## src/rtl/demux_rr_scheduler_pkg.sv

```systemverilog
// Shared types and helpers for the demux round-robin scheduler.
// Helpers take the channel count as an argument so any instance size can use them.
package demux_sched_pkg;

   localparam int MAX_N = 16;

   typedef enum logic {
      EMPTY  = 1'b0,
      LOADED = 1'b1
   } state_t;

   // Callers truncate the result to their own channel count.
   function automatic logic [MAX_N-1:0] onehot(input int s);
      return MAX_N'(1) << s;
   endfunction

   function automatic int wrap_inc(input int x, input int n);
      return (x == n - 1) ? 0 : x + 1;
   endfunction

endpackage

```

## src/rtl/demux_rr_scheduler_rr_pick.sv

```systemverilog
// Rotate-priority search: first requesting channel at or after start, modulo N.
// With no request pending, grant_idx falls back to start and any stays low.
module rr_pick #(
   parameter int N     = 8,
   parameter int SEL_W = 3
) (
   input  logic [N-1:0]     req,
   input  logic [SEL_W-1:0] start,
   output logic [SEL_W-1:0] grant_idx,
   output logic             any
);

   int idx;

   // The scan runs from the far end back toward start, so the closest hit wins.
   always_comb begin
      grant_idx = start;
      any       = 1'b0;
      idx       = 0;
      for (int i = N - 1; i >= 0; i--) begin
         idx = (32'(start) + i) % N;
         if (req[idx]) begin
            grant_idx = SEL_W'(idx);
            any       = 1'b1;
         end
      end
   end

endmodule

```

## src/rtl/demux_rr_scheduler.sv

```systemverilog
// One-word holding stage in front of a 1xN demux; picks a destination per word
// either round-robin over ready sinks or from a software-selected fixed channel.
module demux_rr_scheduler
   import demux_sched_pkg::*;
#(
   parameter int N     = 8,
   parameter int SEL_W = 3,
   parameter int DW    = 8
) (
   input  logic             clk,
   input  logic             rst,
   input  logic             in_valid,
   input  logic [DW-1:0]    in_data,
   output logic             in_ready,
   input  logic             mode,
   input  logic [SEL_W-1:0] fix_sel,
   input  logic [N-1:0]     out_ready,
   output logic [N-1:0]     out_valid,
   output logic [DW-1:0]    out_data,
   output logic [SEL_W-1:0] sel,
   output logic [SEL_W-1:0] rr_ptr
);

   state_t           state;
   logic             delivery;
   logic             sel_legal;
   logic             accept;
   logic [SEL_W-1:0] rr_grant;
   logic             rr_any;
   logic [SEL_W-1:0] dest;

   rr_pick #(
      .N     (N),
      .SEL_W (SEL_W)
   ) u_rr_pick (
      .req       (out_ready),
      .start     (rr_ptr),
      .grant_idx (rr_grant),
      .any       (rr_any)
   );

   // Ready is checked through a one-hot mask so a wide sel never indexes past N-1.
   assign delivery  = (state == LOADED) && |(out_ready & N'(onehot(32'(sel))));
   assign sel_legal = !mode || (32'(fix_sel) < N);
   assign in_ready  = !rst && (state == EMPTY || delivery) && sel_legal;
   assign accept    = in_valid && in_ready;
   assign dest      = mode ? fix_sel : (rr_any ? rr_grant : rr_ptr);

   // A new word may replace a delivering one on the same edge, giving one word per cycle.
   always_ff @(posedge clk) begin
      if (rst) begin
         state     <= EMPTY;
         out_valid <= '0;
         out_data  <= '0;
         sel       <= '0;
         rr_ptr    <= '0;
      end else if (accept) begin
         state     <= LOADED;
         out_valid <= N'(onehot(32'(dest)));
         out_data  <= in_data;
         sel       <= dest;
         if (!mode)
            rr_ptr <= SEL_W'(wrap_inc(32'(dest), N));
      end else if (delivery) begin
         state     <= EMPTY;
         out_valid <= '0;
      end
   end

endmodule

```

## config.mk

```make
export PLATFORM = asap7
export DESIGN_NAME = demux_rr_scheduler
export DESIGN_NICKNAME = d
export VERILOG_FILES = /design/src/rtl/demux_rr_scheduler_pkg.sv /design/src/rtl/demux_rr_scheduler_rr_pick.sv /design/src/rtl/demux_rr_scheduler.sv
export SDC_FILE = /design/constraint.sdc
export NUM_CORES = 1
export LEC_CHECK = 0
export BUFFER_PORTS_ARGS = -buffer_cell BUFx3_ASAP7_75t_R
export CAP_MARGIN = 0
export CORE_MARGIN = 2
export CORE_UTILIZATION = 28
export CORNER = BC
export CTS_CLUSTER_SIZE = 28
export DETAILED_ROUTE_END_ITERATION = 12
export PLACE_DENSITY = 0.57
export SLEW_MARGIN = 10
export SYNTH_ARGS = -nofsm -noshare
export SYNTH_HDL_FRONTEND = slang
export SYNTH_HIERARCHICAL = 1
export SYNTH_MINIMUM_KEEP_SIZE = 0
export SYNTH_SLANG_ARGS = --single-unit
```

## constraint.sdc

```tcl
# times in ps, capacitances in fF
create_clock -name clk -period 750 [get_ports clk]
set_input_delay 112.5 -clock clk [delete_from_list [all_inputs] [get_ports clk]]
set_output_delay 112.5 -clock clk [all_outputs]
set_load 2 [all_outputs]
```

After elaboration in Yosys (flattened, before gate mapping)
Cells that the tools add are included.

Register bits: 23. Output and inout port bits: 23. Input bits: 23. Logic and storage cells: 74.

Equal/unequal tests: 1. Add/sub/neg operators: 8. Shift operators: 2. Bitwise logic cells: 3. Muxes and demuxes: 39. Order comparisons: 8. Reductions and logical operators: 8.

Operators with widths (count): 2-to-1 mux 3 bit (11); less-than comparator 3 x 4 -> 1 bit, second input constant (8); binary-select mux 1 bit (select 3 bit) (8); 2-to-1 mux 1 bit (18); 2-to-1 mux 8 bit (2); << shifter 1 x 3 -> 8 bit, first input constant (2); adder 3 bit, second input constant (4); bitwise AND 8 bit (1); OR reduction 8 bit (1); adder 3 x 1 -> 3 bit, second input constant (2); adder 3 x 2 -> 3 bit, second input constant (2); == test 3 x 1 -> 1 bit, second input constant (1); logical AND 1 bit (3); inverter 1 bit (2); AND reduction 2 bit (1); nonzero test 2 bit (1); zero test 1 bit (1); logical OR 1 bit (1).

Logic depth before layout (Yosys ltp)
Gate-level depths: netlist of the first run.

Word-level depth: 15. Gate-level depth with buffers: 17. Mapped depth without buffers: 14.

Cells and area by module
Netlist of the first run, hierarchy kept.

Modules (own cells, without submodules): demux_rr_scheduler (area each 17.802 um2, instances 1, seq. area each 6.707 um2, cells each 150); rr_pick (area each 13.195 um2, instances 1, seq. area each 0.000 um2, cells each 127).

Worst setup path after synthesis of the first run
OpenSTA, ideal clock, no wires.

Path type: input -> register. Start: input port out_ready[3]. End: register rr_ptr[2]. Cell stages on the path: 15. Slack: 361.2 ps. Setup time: 10.1 ps. Path buffers: 2. Required time: 739.9 ps. Arrival time: 378.7 ps. Path through: AND2x4 AOI21x1 AO21x2 OA21x2 AND2x2 AND5x1 INVx1 BUFx3 AND2x2 OR3x1 OA21x2 BUFx3 NAND2x1 XNOR2x2 OA211x2.

Word-level cells in the longest chain between the ends: 14.

RTL lines: from (decl) (line demux_rr_scheduler.sv:17) `input logic [N-1:0] out_ready,`; binary-select mux 1 bit (select 3 bit) (line demux_rr_scheduler_rr_pick.sv:22) `if (req[idx]) begin`; 2-to-1 mux 1 bit (implied by the code) (line demux_rr_scheduler_rr_pick.sv:22); 2-to-1 mux 1 bit (7 in a row) (line demux_rr_scheduler_rr_pick.sv:22); 2-to-1 mux 1 bit * (line demux_rr_scheduler_rr_pick.sv:22); via rr_any (line demux_rr_scheduler.sv:29) `logic rr_any;`; 2-to-1 mux 3 bit * (2 in a row) (line demux_rr_scheduler.sv:47) `assign dest = mode ? fix_sel : (rr_any ? rr_grant : rr_ptr);`; adder 3 x 1 -> 3 bit / == test 3 x 1 -> 1 bit (equally long branches) (line demux_rr_scheduler_pkg.sv:18) `return (x == n - 1) ? 0 : x + 1;`; 2-to-1 mux 3 bit * (line demux_rr_scheduler_pkg.sv:18); to (signal assigned) (line demux_rr_scheduler.sv:63) `rr_ptr <= SEL_W'(wrap_inc(32'(dest), N));`; to (decl) (line demux_rr_scheduler.sv:21) `output logic [SEL_W-1:0] rr_ptr`.

Mark *: on every way through the listed nets, which the timed path passes. The rest lies on a longest branch. The select of a mux whose other input is x is not followed. A chain may end at the register's enable or synchronous reset.

Final worst setup path of the first run
Start: register rr_ptr[0]. End: register rr_ptr[2].

Word-level cells in the longest chain between the ends: 15.

RTL lines: adder 3 bit (line demux_rr_scheduler_rr_pick.sv:21) `idx = (32'(start) + i) % N;`; binary-select mux 1 bit (select 3 bit) (line demux_rr_scheduler_rr_pick.sv:22); 2-to-1 mux 1 bit (implied by the code) (line demux_rr_scheduler_rr_pick.sv:22); 2-to-1 mux 1 bit (7 in a row) (line demux_rr_scheduler_rr_pick.sv:22); 2-to-1 mux 1 bit * (line demux_rr_scheduler_rr_pick.sv:22); via rr_any (line demux_rr_scheduler.sv:29); 2-to-1 mux 3 bit * (2 in a row) (line demux_rr_scheduler.sv:47); adder 3 x 1 -> 3 bit / == test 3 x 1 -> 1 bit (equally long branches) (line demux_rr_scheduler_pkg.sv:18); 2-to-1 mux 3 bit * (line demux_rr_scheduler_pkg.sv:18).

Marks and branches as above.

==> reports/metrics.cfg, run 1 <==
[layout]
syn_to_final_growth_pct=16.32
final_nets=336
antenna_cells=0
instances_no_fill=388
final_cell_mix=BUFx3 (45), INVx1 (38), DFFHQNx1 (23), AO21x1 (22), AND2x2 (21)
fin_area_sq_um=36.06
final_common_cell=BUFx3
post_route_cells_drive_above_1_share_pct=42.31

[timing]
setup_viol=0
report.final.slew_viol_count=0
clock_skew_ps=2.990
clock.fmax_mhz=2335
tightest_slew_ps=192.6
setup_tns_ps=0
hold_viol=0
slew_headroom_pct=39.81
period_share_pct=57.10
rsz0062_at_grt=no
fin_crit_ps=428.3

[clock_tree]
insertion_delay_ps=36
cts-buffers-inserted=3
post-cts-setup-buffers=0
cts.sinks=23
cts_buffer_depth=2
htree_levels=1
hold_buffers=0
cts_resized=0
tritoncts=done
cts_root_buf=BUFx2
clk_pin_slew_worst_paths_ps=30

[worst_setup_path]
cp_slowest_cell=INVx1
cp.required_ps=781
reg2reg_from=rr_ptr[0]$_SDFFE_PP0P_
cp_max_fo=33
regToRegSetupSlack_ps=322
r2r-end=rr_ptr[2]$_SDFFE_PP0P_
critPathCaptureType=flip-flop
reg2reg_depth=14
path_class=flip-flop to flip-flop
start_kind=flip-flop
slowest_delay_ps=84
path_cells=INVx1 -> INVx2 -> AOI21x1 -> AO21x2 -> OA21x2 -> AND2x2 -> AND5x1 -> INVx1 -> AND2x2 -> OR3x1 -> OA21x2 -> NAND2x1 -> XNOR2x2 -> OA211x2
cp.arrival_ps=459

[synthesis]
yosys_warnings=33
ys_ff_latch=23
synth-seq-area-share_pct=21.64
ys.flop_type=DFFHQNx1
synthCells=277
avgSynthCellArea_sq_um=0.1119
syn-num-nets=300
synthDistinctLibCells=39
synthArstFlopShare_pct=0
syn_area_sq_um=31.00

[detailed_routing]
avgViaCountPerCell=6.526
drc=0
drtPass1Iterations=3
avgRoutedWirePerCell_um=1.858
vias=2532
ant_nets=0
drt-initial-drc-count=109
drt_wl_total_um=721

[die]
start_util_pct=28.99
ios=46
die_x_um=14.52
num_rows=38
core_area_sq_um=106.9
die_area_sq_um=210.9
die_y_um=14.52

[power_and_ir_drop]
p_leak_nw=23.44
total_power_w=0.0001741
peakVddDrop_uv=1316
power.density_nw_per_um2=4830

[run_status]
outcome=complete, no violations

[global_routing]
grt_start_max_net_pins=34
grt_pass1_wl_mm=1.133
grt_pass1_vias=2282
grt_usage_pct=3.991
gr-total-overflow=0

[place]
gp_congestion=0.5641
numPortBuffers=45
place_area_sq_um=35.76
dp.cells=384
place_hpwl_um=571.5

[worst_hold_path]
hold_depth=2
hp-class=flip-flop to flip-flop
min-delay-start=out_valid[1]$_SDFFE_PP0P_
min_to=out_valid[1]$_SDFFE_PP0P_

[job]
maxCapViolCount=0

## cells in the mapped netlist (all sizes together) (4+ instances only)
library cell | n | area, sq um
AO22 | 4 | 0.5540
AO32 | 6 | 0.6998
NOR2 | 19 | 1.662
BUF | 14 | 1.385
OAI21 | 8 | 0.9331
OA21 | 14 | 1.429
OR3 | 16 | 1.400
AND2 | 22 | 1.983
INV | 41 | 1.837
NAND2 | 20 | 1.866
XNOR2 | 8 | 1.312
AND3 | 13 | 1.137
OA211 | 19 | 2.216
OR2 | 5 | 0.4374
DFFHQN | 23 | 6.707
AO21 | 24 | 2.129
## where the power goes
group | switching (W) | leakage, nW | total [W] | internal, W
Combinational | 0.0000474 | 19.5 | 0.0000978 | 0.0000504
Sequential | 0.00000315 | 3.74 | 0.0000546 | 0.0000514
Clock | 0.0000147 | 0.174 | 0.0000218 | 0.00000717
## metrics by stage
step	worst slack, ps	hold WS [ps]	utilization, %
final	321.7	45.51	33.72
after global routing	306.1	46.87	33.72
after CTS	323.4	45.69	33.72
after detailed placement	319.3	44.44	33.45
after global placement	326.0	44.30	33.45
after floorplan	361.2	42.98	-
## worst max path at each step
stage / from / end / slack, ps / depth (start not counted)
6_report: rr_ptr[0]$_SDFFE_PP0P_ / rr_ptr[2]$_SDFFE_PP0P_ / 322 / 14
5_1_grt: rr_ptr[0]$_SDFFE_PP0P_ / rr_ptr[2]$_SDFFE_PP0P_ / 306 / 14
4_1_cts: rr_ptr[0]$_SDFFE_PP0P_ / rr_ptr[2]$_SDFFE_PP0P_ / 323 / 14
3_5_place_dp: rr_ptr[0]$_SDFFE_PP0P_ / rr_ptr[2]$_SDFFE_PP0P_ / 319 / 14
3_3_place_gp: rr_ptr[0]$_SDFFE_PP0P_ / rr_ptr[2]$_SDFFE_PP0P_ / 326 / 14
2_1_floorplan: out_ready[3] / rr_ptr[2]$_SDFFE_PP0P_ / 361 / 15
## worst max-delay path: cells and delay by family (launching register included)
family | cells | cell delay [ps]
buffers and inverters | 3 | 130
xor gates and xnor gates | 1 | 22
and+or+nand+nor | 5 | 102
DFF | 1 | 46
AOI/OAI and AO/OA | 5 | 115
## state kept, by name, summed over array words and instances, names as in the netlist
register / flops
out_data: 8
out_valid: 8
rr_ptr: 3
sel: 3
state: 1
## metal layers
metal	global-route usage, %	routed length, um	vias up
M7	0	0	-
M2	9.872	312	1358
M5	0.8370	23	2
M3	7.255	327	124
M6	0	0	0
M4	1.450	58	27
M1	-	-	1021
## area by class of cell
class                   instances  area (sq um)
multi-input cells             199         21.07
inverters                      41         1.837
flip-flops and latches         23         6.707
fillers                       561         70.87
well taps                      76         2.216
clock buffers                   4        0.2916
repair buffers                 45         3.937
## logic make-up after synthesis
kind of cell / count (synthesis) / share of synthesized area (%)
compound gates: 89 / 33.77
buf+inv: 55 / 10.40
flops: 23 / 21.64
xor+xnor: 9 / 4.751
simple gates: 101 / 29.44
Note: power is estimated with default switching activity, not from simulation.
==> run 2: changes to the inputs <==
PLACE_DENSITY = 0.58   (was 0.57)
clock period = 360 ps   (was 750 ps; I/O delays follow)
==> reports/metrics.cfg, run 2 (synthesis results as in run 1) <==
[global_routing]
grt_usage_pct=4.109  ; +0.12 points
grt_pass1_wl_mm=1.159  ; +2.3%
grt_pass1_vias=2325  ; +1.9%
gr-total-overflow=0  ; unchanged
grt_start_max_net_pins=22  ; -35%

[timing]
setup_viol=0  ; unchanged
slew_headroom_pct=79.12  ; +39 points
clock.fmax_mhz=2860  ; +22%
hold_viol=0  ; unchanged
report.final.slew_viol_count=0  ; unchanged
fin_crit_ps=349.6  ; -78.64 ps
setup_tns_ps=0  ; unchanged
rsz0062_at_grt=no
tightest_slew_ps=66.83  ; -125.8 ps
worst_hold_slack_ps=35.11  ; -10.40 ps
clock_skew_ps=4.709  ; +1.719 ps
period_share_pct=97.12  ; +40 points

[worst_setup_path]
reg2reg_from=rr_ptr[0]$_SDFFE_PP0P_
cp.arrival_ps=373  ; -86 ps
cp_max_fo=11  ; -67%
critPathCaptureType=flip-flop
r2r-end=rr_ptr[1]$_SDFFE_PP0P_
reg2reg_depth=16  ; +2
cp.required_ps=383  ; -398 ps
start_kind=flip-flop
regToRegSetupSlack_ps=10  ; -311 ps
cp-startpoint=rr_ptr[0]$_SDFFE_PP0P_
path_class=flip-flop to flip-flop

[detailed_routing]
drt_wl_total_um=730  ; +1.2%
vias=2506  ; -1.0%
drtPass1Iterations=3  ; unchanged
avgViaCountPerCell=6.281  ; -3.8%
drc=0  ; unchanged
drt-initial-drc-count=84  ; -23%
ant_nets=0  ; unchanged
avgRoutedWirePerCell_um=1.830  ; -1.5%

[place]
place_hpwl_um=596.4  ; +4.4%
numPortBuffers=45  ; unchanged
gp_congestion=0.6054  ; +7.3%

[worst_hold_path]
min-delay-start=in_valid
min_to=state$_SDFFE_PP0P_
hp-class=input pin to flip-flop
hold_depth=3  ; +1

[die]
ios=46  ; unchanged
die_x_um=14.52  ; unchanged
num_rows=38  ; unchanged
core_area_sq_um=106.9  ; unchanged
die_y_um=14.52  ; unchanged
die_area_sq_um=210.9  ; unchanged
start_util_pct=28.99  ; unchanged

[clock_tree]
insertion_delay_ps=37  ; about the same
hold_buffers=0  ; unchanged
cts_buffer_depth=2  ; unchanged
cts_resized=0  ; unchanged
cts-buffers-inserted=3  ; unchanged
post-cts-setup-buffers=0  ; unchanged
cts.sinks=23  ; unchanged
tritoncts=done
clk_pin_slew_worst_paths_ps=32  ; +2 ps
cts_root_buf=BUFx2
htree_levels=1  ; unchanged

[layout]
final_nets=347  ; +3.3%
final_cell_mix=BUFx3 (53), INVx1 (37), DFFHQNx1 (23), AO21x1 (22), AND2x2 (21)
syn_to_final_growth_pct=20.04
fin_util_pct=34.80  ; +1.1 points
antenna_cells=0  ; unchanged
post_route_cells_drive_above_1_share_pct=44.58  ; +2.3 points
final_common_cell=BUFx3
top_regs=out_data (8), out_valid (8)

[job]
maxCapViolCount=0  ; unchanged

[power_and_ir_drop]
p_leak_nw=24.84  ; +5.9%
peakVddDrop_uv=2524  ; +92%
power.density_nw_per_um2=9922  ; +110%

[run_status]
outcome=complete, no violations

run 2: changes by cell type in the layout (fill, tap and decap cells not counted), sizes merged:
| cell | before | now |
|---|---|---|
| BUF | 49 | 60 |
run 2: worst max-delay path, stage by stage, from the launching register on:
cell and delay (ps):
DFFHQNx1 46, INVx2 12, BUFx3 23, AND2x4 18
AOI21x1 11, BUFx3 18, OAI22x1 11, NOR2x1 15
AND3x1 23, AND5x1 28, INVx1 20, AND2x2 22
OR3x1 20, OA21x2 21, XNOR2x1 18, AND3x1 14
AOI211x1 11
run 2: area by class of cell:
| class | instances | area, sq um |
|---|---|---|
| fill | 570 | 69.72 |
| inverter | 41 | 1.852 |
| tap | 76 | 2.216 |
| multi-input combinational | 199 | 21.07 |
| clock buffer | 4 | 0.2916 |
| sequential | 23 | 6.707 |
| timing repair buffer | 56 | 5.074 |
run 2: worst max path at each step:
stage	endpoint	cells past startpoint
floorplan	rr_ptr[2]$_SDFFE_PP0P_	17
global placement	rr_ptr[2]$_SDFFE_PP0P_	15
detailed placement	rr_ptr[2]$_SDFFE_PP0P_	15
CTS	rr_ptr[2]$_SDFFE_PP0P_	15
global route	rr_ptr[1]$_SDFFE_PP0P_	15
finish	rr_ptr[1]$_SDFFE_PP0P_	16
run 2: where the power goes:
part           switching, W  leakage [nW]  total (W)  internal (W)
logic              0.000101          20.9   0.000210      0.000109
clock network     0.0000307         0.174  0.0000457     0.0000150
registers        0.00000646          3.74   0.000114      0.000107
total              0.000138          24.8   0.000369      0.000231
run 2: per-layer routing:
metal  GRT usage [%]  up-vias  share of wire, %  wire length, um
M7                 0        -                 0                0
M6                 0        0                 0                0
M5             1.236        0               4.7               34
M4             1.525       30               8.2               60
M3             7.298      124                43              313
M2             10.02     1310                44              321
M1                 -     1042                 -                -
run 2: through the flow:
stage / area, sq um / std cells / total power [W] / worst slack, ps
3_3_place_gp: 36.92 / 395 / 0.0003276 / 11.24
4_1_cts: 37.21 / 399 / 0.0003697 / 12.60
6_report: 37.21 / 399 / 0.0003692 / 10.39
2_1_floorplan: 31.01 / 277 / 0.0002923 / 2.012
3_5_place_dp: 36.92 / 395 / 0.0003274 / 6.511
5_1_grt: 37.21 / 399 / 0.0003824 / 0.4401
==> run 3: changes to the inputs <==
ABC_CLOCK_PERIOD_IN_PS = 360   (was unset)
CELL_PAD_IN_SITES_DETAIL_PLACEMENT = 0   (was unset)
CELL_PAD_IN_SITES_GLOBAL_PLACEMENT = 2   (was unset)
PLACE_DENSITY = 0.8   (was 0.58)
SETUP_SLACK_MARGIN = 15.0   (was unset)
==> reports/metrics.cfg, run 3 (synthesis results as in run 1) <==
[timing]
period_share_pct=93.89  ; -3.2 points
clock.fmax_mhz=2959  ; +3.4%
setup_viol=0  ; unchanged
setup_tns_ps=0  ; unchanged
fin_crit_ps=338.0  ; -11.61 ps
tightest_slew_ps=66.41  ; -0.4199 ps
report.final.slew_viol_count=0  ; unchanged
clock_skew_ps=3.385  ; -1.324 ps
hold_viol=0  ; unchanged
slew_headroom_pct=79.25  ; +0.13 points
rsz0062_at_grt=yes

[detailed_routing]
drtPass1Iterations=2  ; -1
drc=0  ; unchanged
drt-initial-drc-count=70  ; -17%
vias=2621  ; +4.6%
ant_nets=0  ; unchanged
drt_wl_total_um=775  ; +6.2%
avgViaCountPerCell=6.424  ; +2.3%
dr_wl_m3_um=343  ; +9.6%
avgRoutedWirePerCell_um=1.900  ; +3.8%
dr_wl_m4_um=77  ; +28%
wl_m2_um=326  ; +1.6%

[power_and_ir_drop]
power.density_nw_per_um2=9915  ; about the same
p_leak_nw=26.42  ; +6.4%
peakVddDrop_uv=2853  ; +13%

[die]
die_y_um=14.52  ; unchanged
core_area_sq_um=106.9  ; unchanged
start_util_pct=28.99  ; unchanged
ios=46  ; unchanged
die_area_sq_um=210.9  ; unchanged
num_rows=38  ; unchanged
die_x_um=14.52  ; unchanged

[job]
maxCapViolCount=0  ; unchanged

[layout]
final_nets=356  ; +2.6%
final_common_cell=BUFx3
fin_area_sq_um=38.48  ; +3.4%
syn_to_final_growth_pct=24.13
final_cell_mix=BUFx3 (57), INVx1 (34), DFFHQNx1 (23), AO21x1 (22), AND2x2 (20)
top_regs=out_data (8), out_valid (8)
antenna_cells=0  ; unchanged
fin_util_pct=35.98  ; +1.2 points
post_route_cells_drive_above_1_share_pct=48.80  ; +4.2 points

[worst_setup_path]
reg2reg_from=rr_ptr[0]$_SDFFE_PP0P_
path_class=flip-flop to flip-flop
critPathCaptureType=flip-flop
r2r-end=rr_ptr[2]$_SDFFE_PP0P_
cp.required_ps=389  ; +6 ps
cp.arrival_ps=367  ; -6 ps
reg2reg_depth=16  ; unchanged
cp_max_fo=7  ; -4
regToRegSetupSlack_ps=22  ; +12 ps
start_kind=flip-flop

[clock_tree]
clk_pin_slew_worst_paths_ps=29  ; -2 ps
htree_levels=1  ; unchanged
insertion_delay_ps=36  ; about the same
tritoncts=done
cts_buffer_depth=2  ; unchanged
cts.sinks=23  ; unchanged
cts_root_buf=BUFx2
cts-buffers-inserted=3  ; unchanged
hold_buffers=0  ; unchanged

[place]
place_area_sq_um=36.84  ; -0.20%
numPortBuffers=45  ; unchanged
place_hpwl_um=609.6  ; +2.2%
gp_congestion=0.5661  ; -6.5%

[run_status]
outcome=complete, no violations

[global_routing]
grt_pass1_vias=2331  ; +0.26%
grt_start_max_net_pins=22  ; unchanged
gr-total-overflow=0  ; unchanged
grt_pass1_wl_mm=1.190  ; +2.7%
grt_usage_pct=4.245  ; +0.14 points

[worst_hold_path]
min_to=state$_SDFFE_PP0P_
hold_depth=3  ; unchanged
min-delay-start=in_valid
hp-class=input pin to flip-flop

-- run 3: cell count changes in the layout (fill, tap and decap cells not counted), sizes merged --
cell / delta
BUF: +8
INV: +1
-- run 3: what timing repair did --
action,in CTS,in global routing
resized for setup,2,10
hold endpoints to repair,0,0
cloned,0,2
setup buffers,3,7
endpoints found under the setup margin,7,7
pin swaps,0,9
-- run 3: metrics by stage --
stage          hold WS, ps  cells  total power (W)  setup slack, ps
2_1_floorplan        42.98    277        0.0002963            11.87
3_3_place_gp         44.25    392        0.0003301            3.310
3_5_place_dp         44.15    392        0.0003296           0.1092
4_1_cts              33.19    399        0.0003740            17.75
5_1_grt              33.18    408        0.0003957            11.27
6_report             34.68    408        0.0003815            21.99
-- run 3: routing by layer --
layer | vias to the layer above | GRT usage (%) | part of all wire (%)
M6 | 0 | 0 | 0
M5 | 0 | 1.008 | 3.5
M7 | - | 0 | 0
M4 | 25 | 1.915 | 9.9
M1 | 1062 | - | -
M3 | 135 | 7.510 | 44
M2 | 1399 | 10.31 | 42
-- run 3: how the worst max path moves through the flow --
| stage | slack (ps) | to | from |
|---|---|---|---|
| 6_report | 22 | rr_ptr[2]$_SDFFE_PP0P_ | rr_ptr[0]$_SDFFE_PP0P_ |
| 3_5_place_dp | 0.1 | rr_ptr[2]$_SDFFE_PP0P_ | rr_ptr[0]$_SDFFE_PP0P_ |
| 2_1_floorplan | 12 | rr_ptr[2]$_SDFFE_PP0P_ | rr_ptr[0]$_SDFFE_PP0P_ |
| 5_1_grt | 11 | rr_ptr[2]$_SDFFE_PP0P_ | rr_ptr[0]$_SDFFE_PP0P_ |
| 4_1_cts | 18 | rr_ptr[2]$_SDFFE_PP0P_ | rr_ptr[0]$_SDFFE_PP0P_ |
| 3_3_place_gp | 3 | rr_ptr[2]$_SDFFE_PP0P_ | rr_ptr[0]$_SDFFE_PP0P_ |
-- run 3: worst max-delay path, stage by stage (launching register included) --
cell,delay (ps)
DFFHQNx1,46
BUFx3,18
INVx4,7
BUFx3,15
NAND2x1,12
OA211x2,23
OR3x1,15
OA21x2,21
AND2x2,16
AND5x1,32
INVx2,14
AND2x2,19
OR3x1,20
OA21x2,19
NAND2x2,11
XNOR2x2,21
OA211x2,18
-- run 3: final cells by class --
| type | instances | area, sq um |
|---|---|---|
| fill | 594 | 68.45 |
| multi-input combinational | 199 | 21.35 |
| sequential | 23 | 6.707 |
| timing repair buffer | 64 | 5.934 |
| tap | 76 | 2.216 |
| inverter | 41 | 1.925 |
| clock buffer | 4 | 0.2916 |
| timing repair inverter | 1 | 0.05832 |
-- run 3: where the power goes --
| group | leakage (nW) | internal (W) | switching [W] |
|---|---|---|---|
| combinational | 22.5 | 0.000118 | 0.000105 |
| clock | 0.174 | 0.0000149 | 0.0000300 |
| sequential | 3.74 | 0.000107 | 0.00000651 |
| total | 26.4 | 0.000240 | 0.000142 |
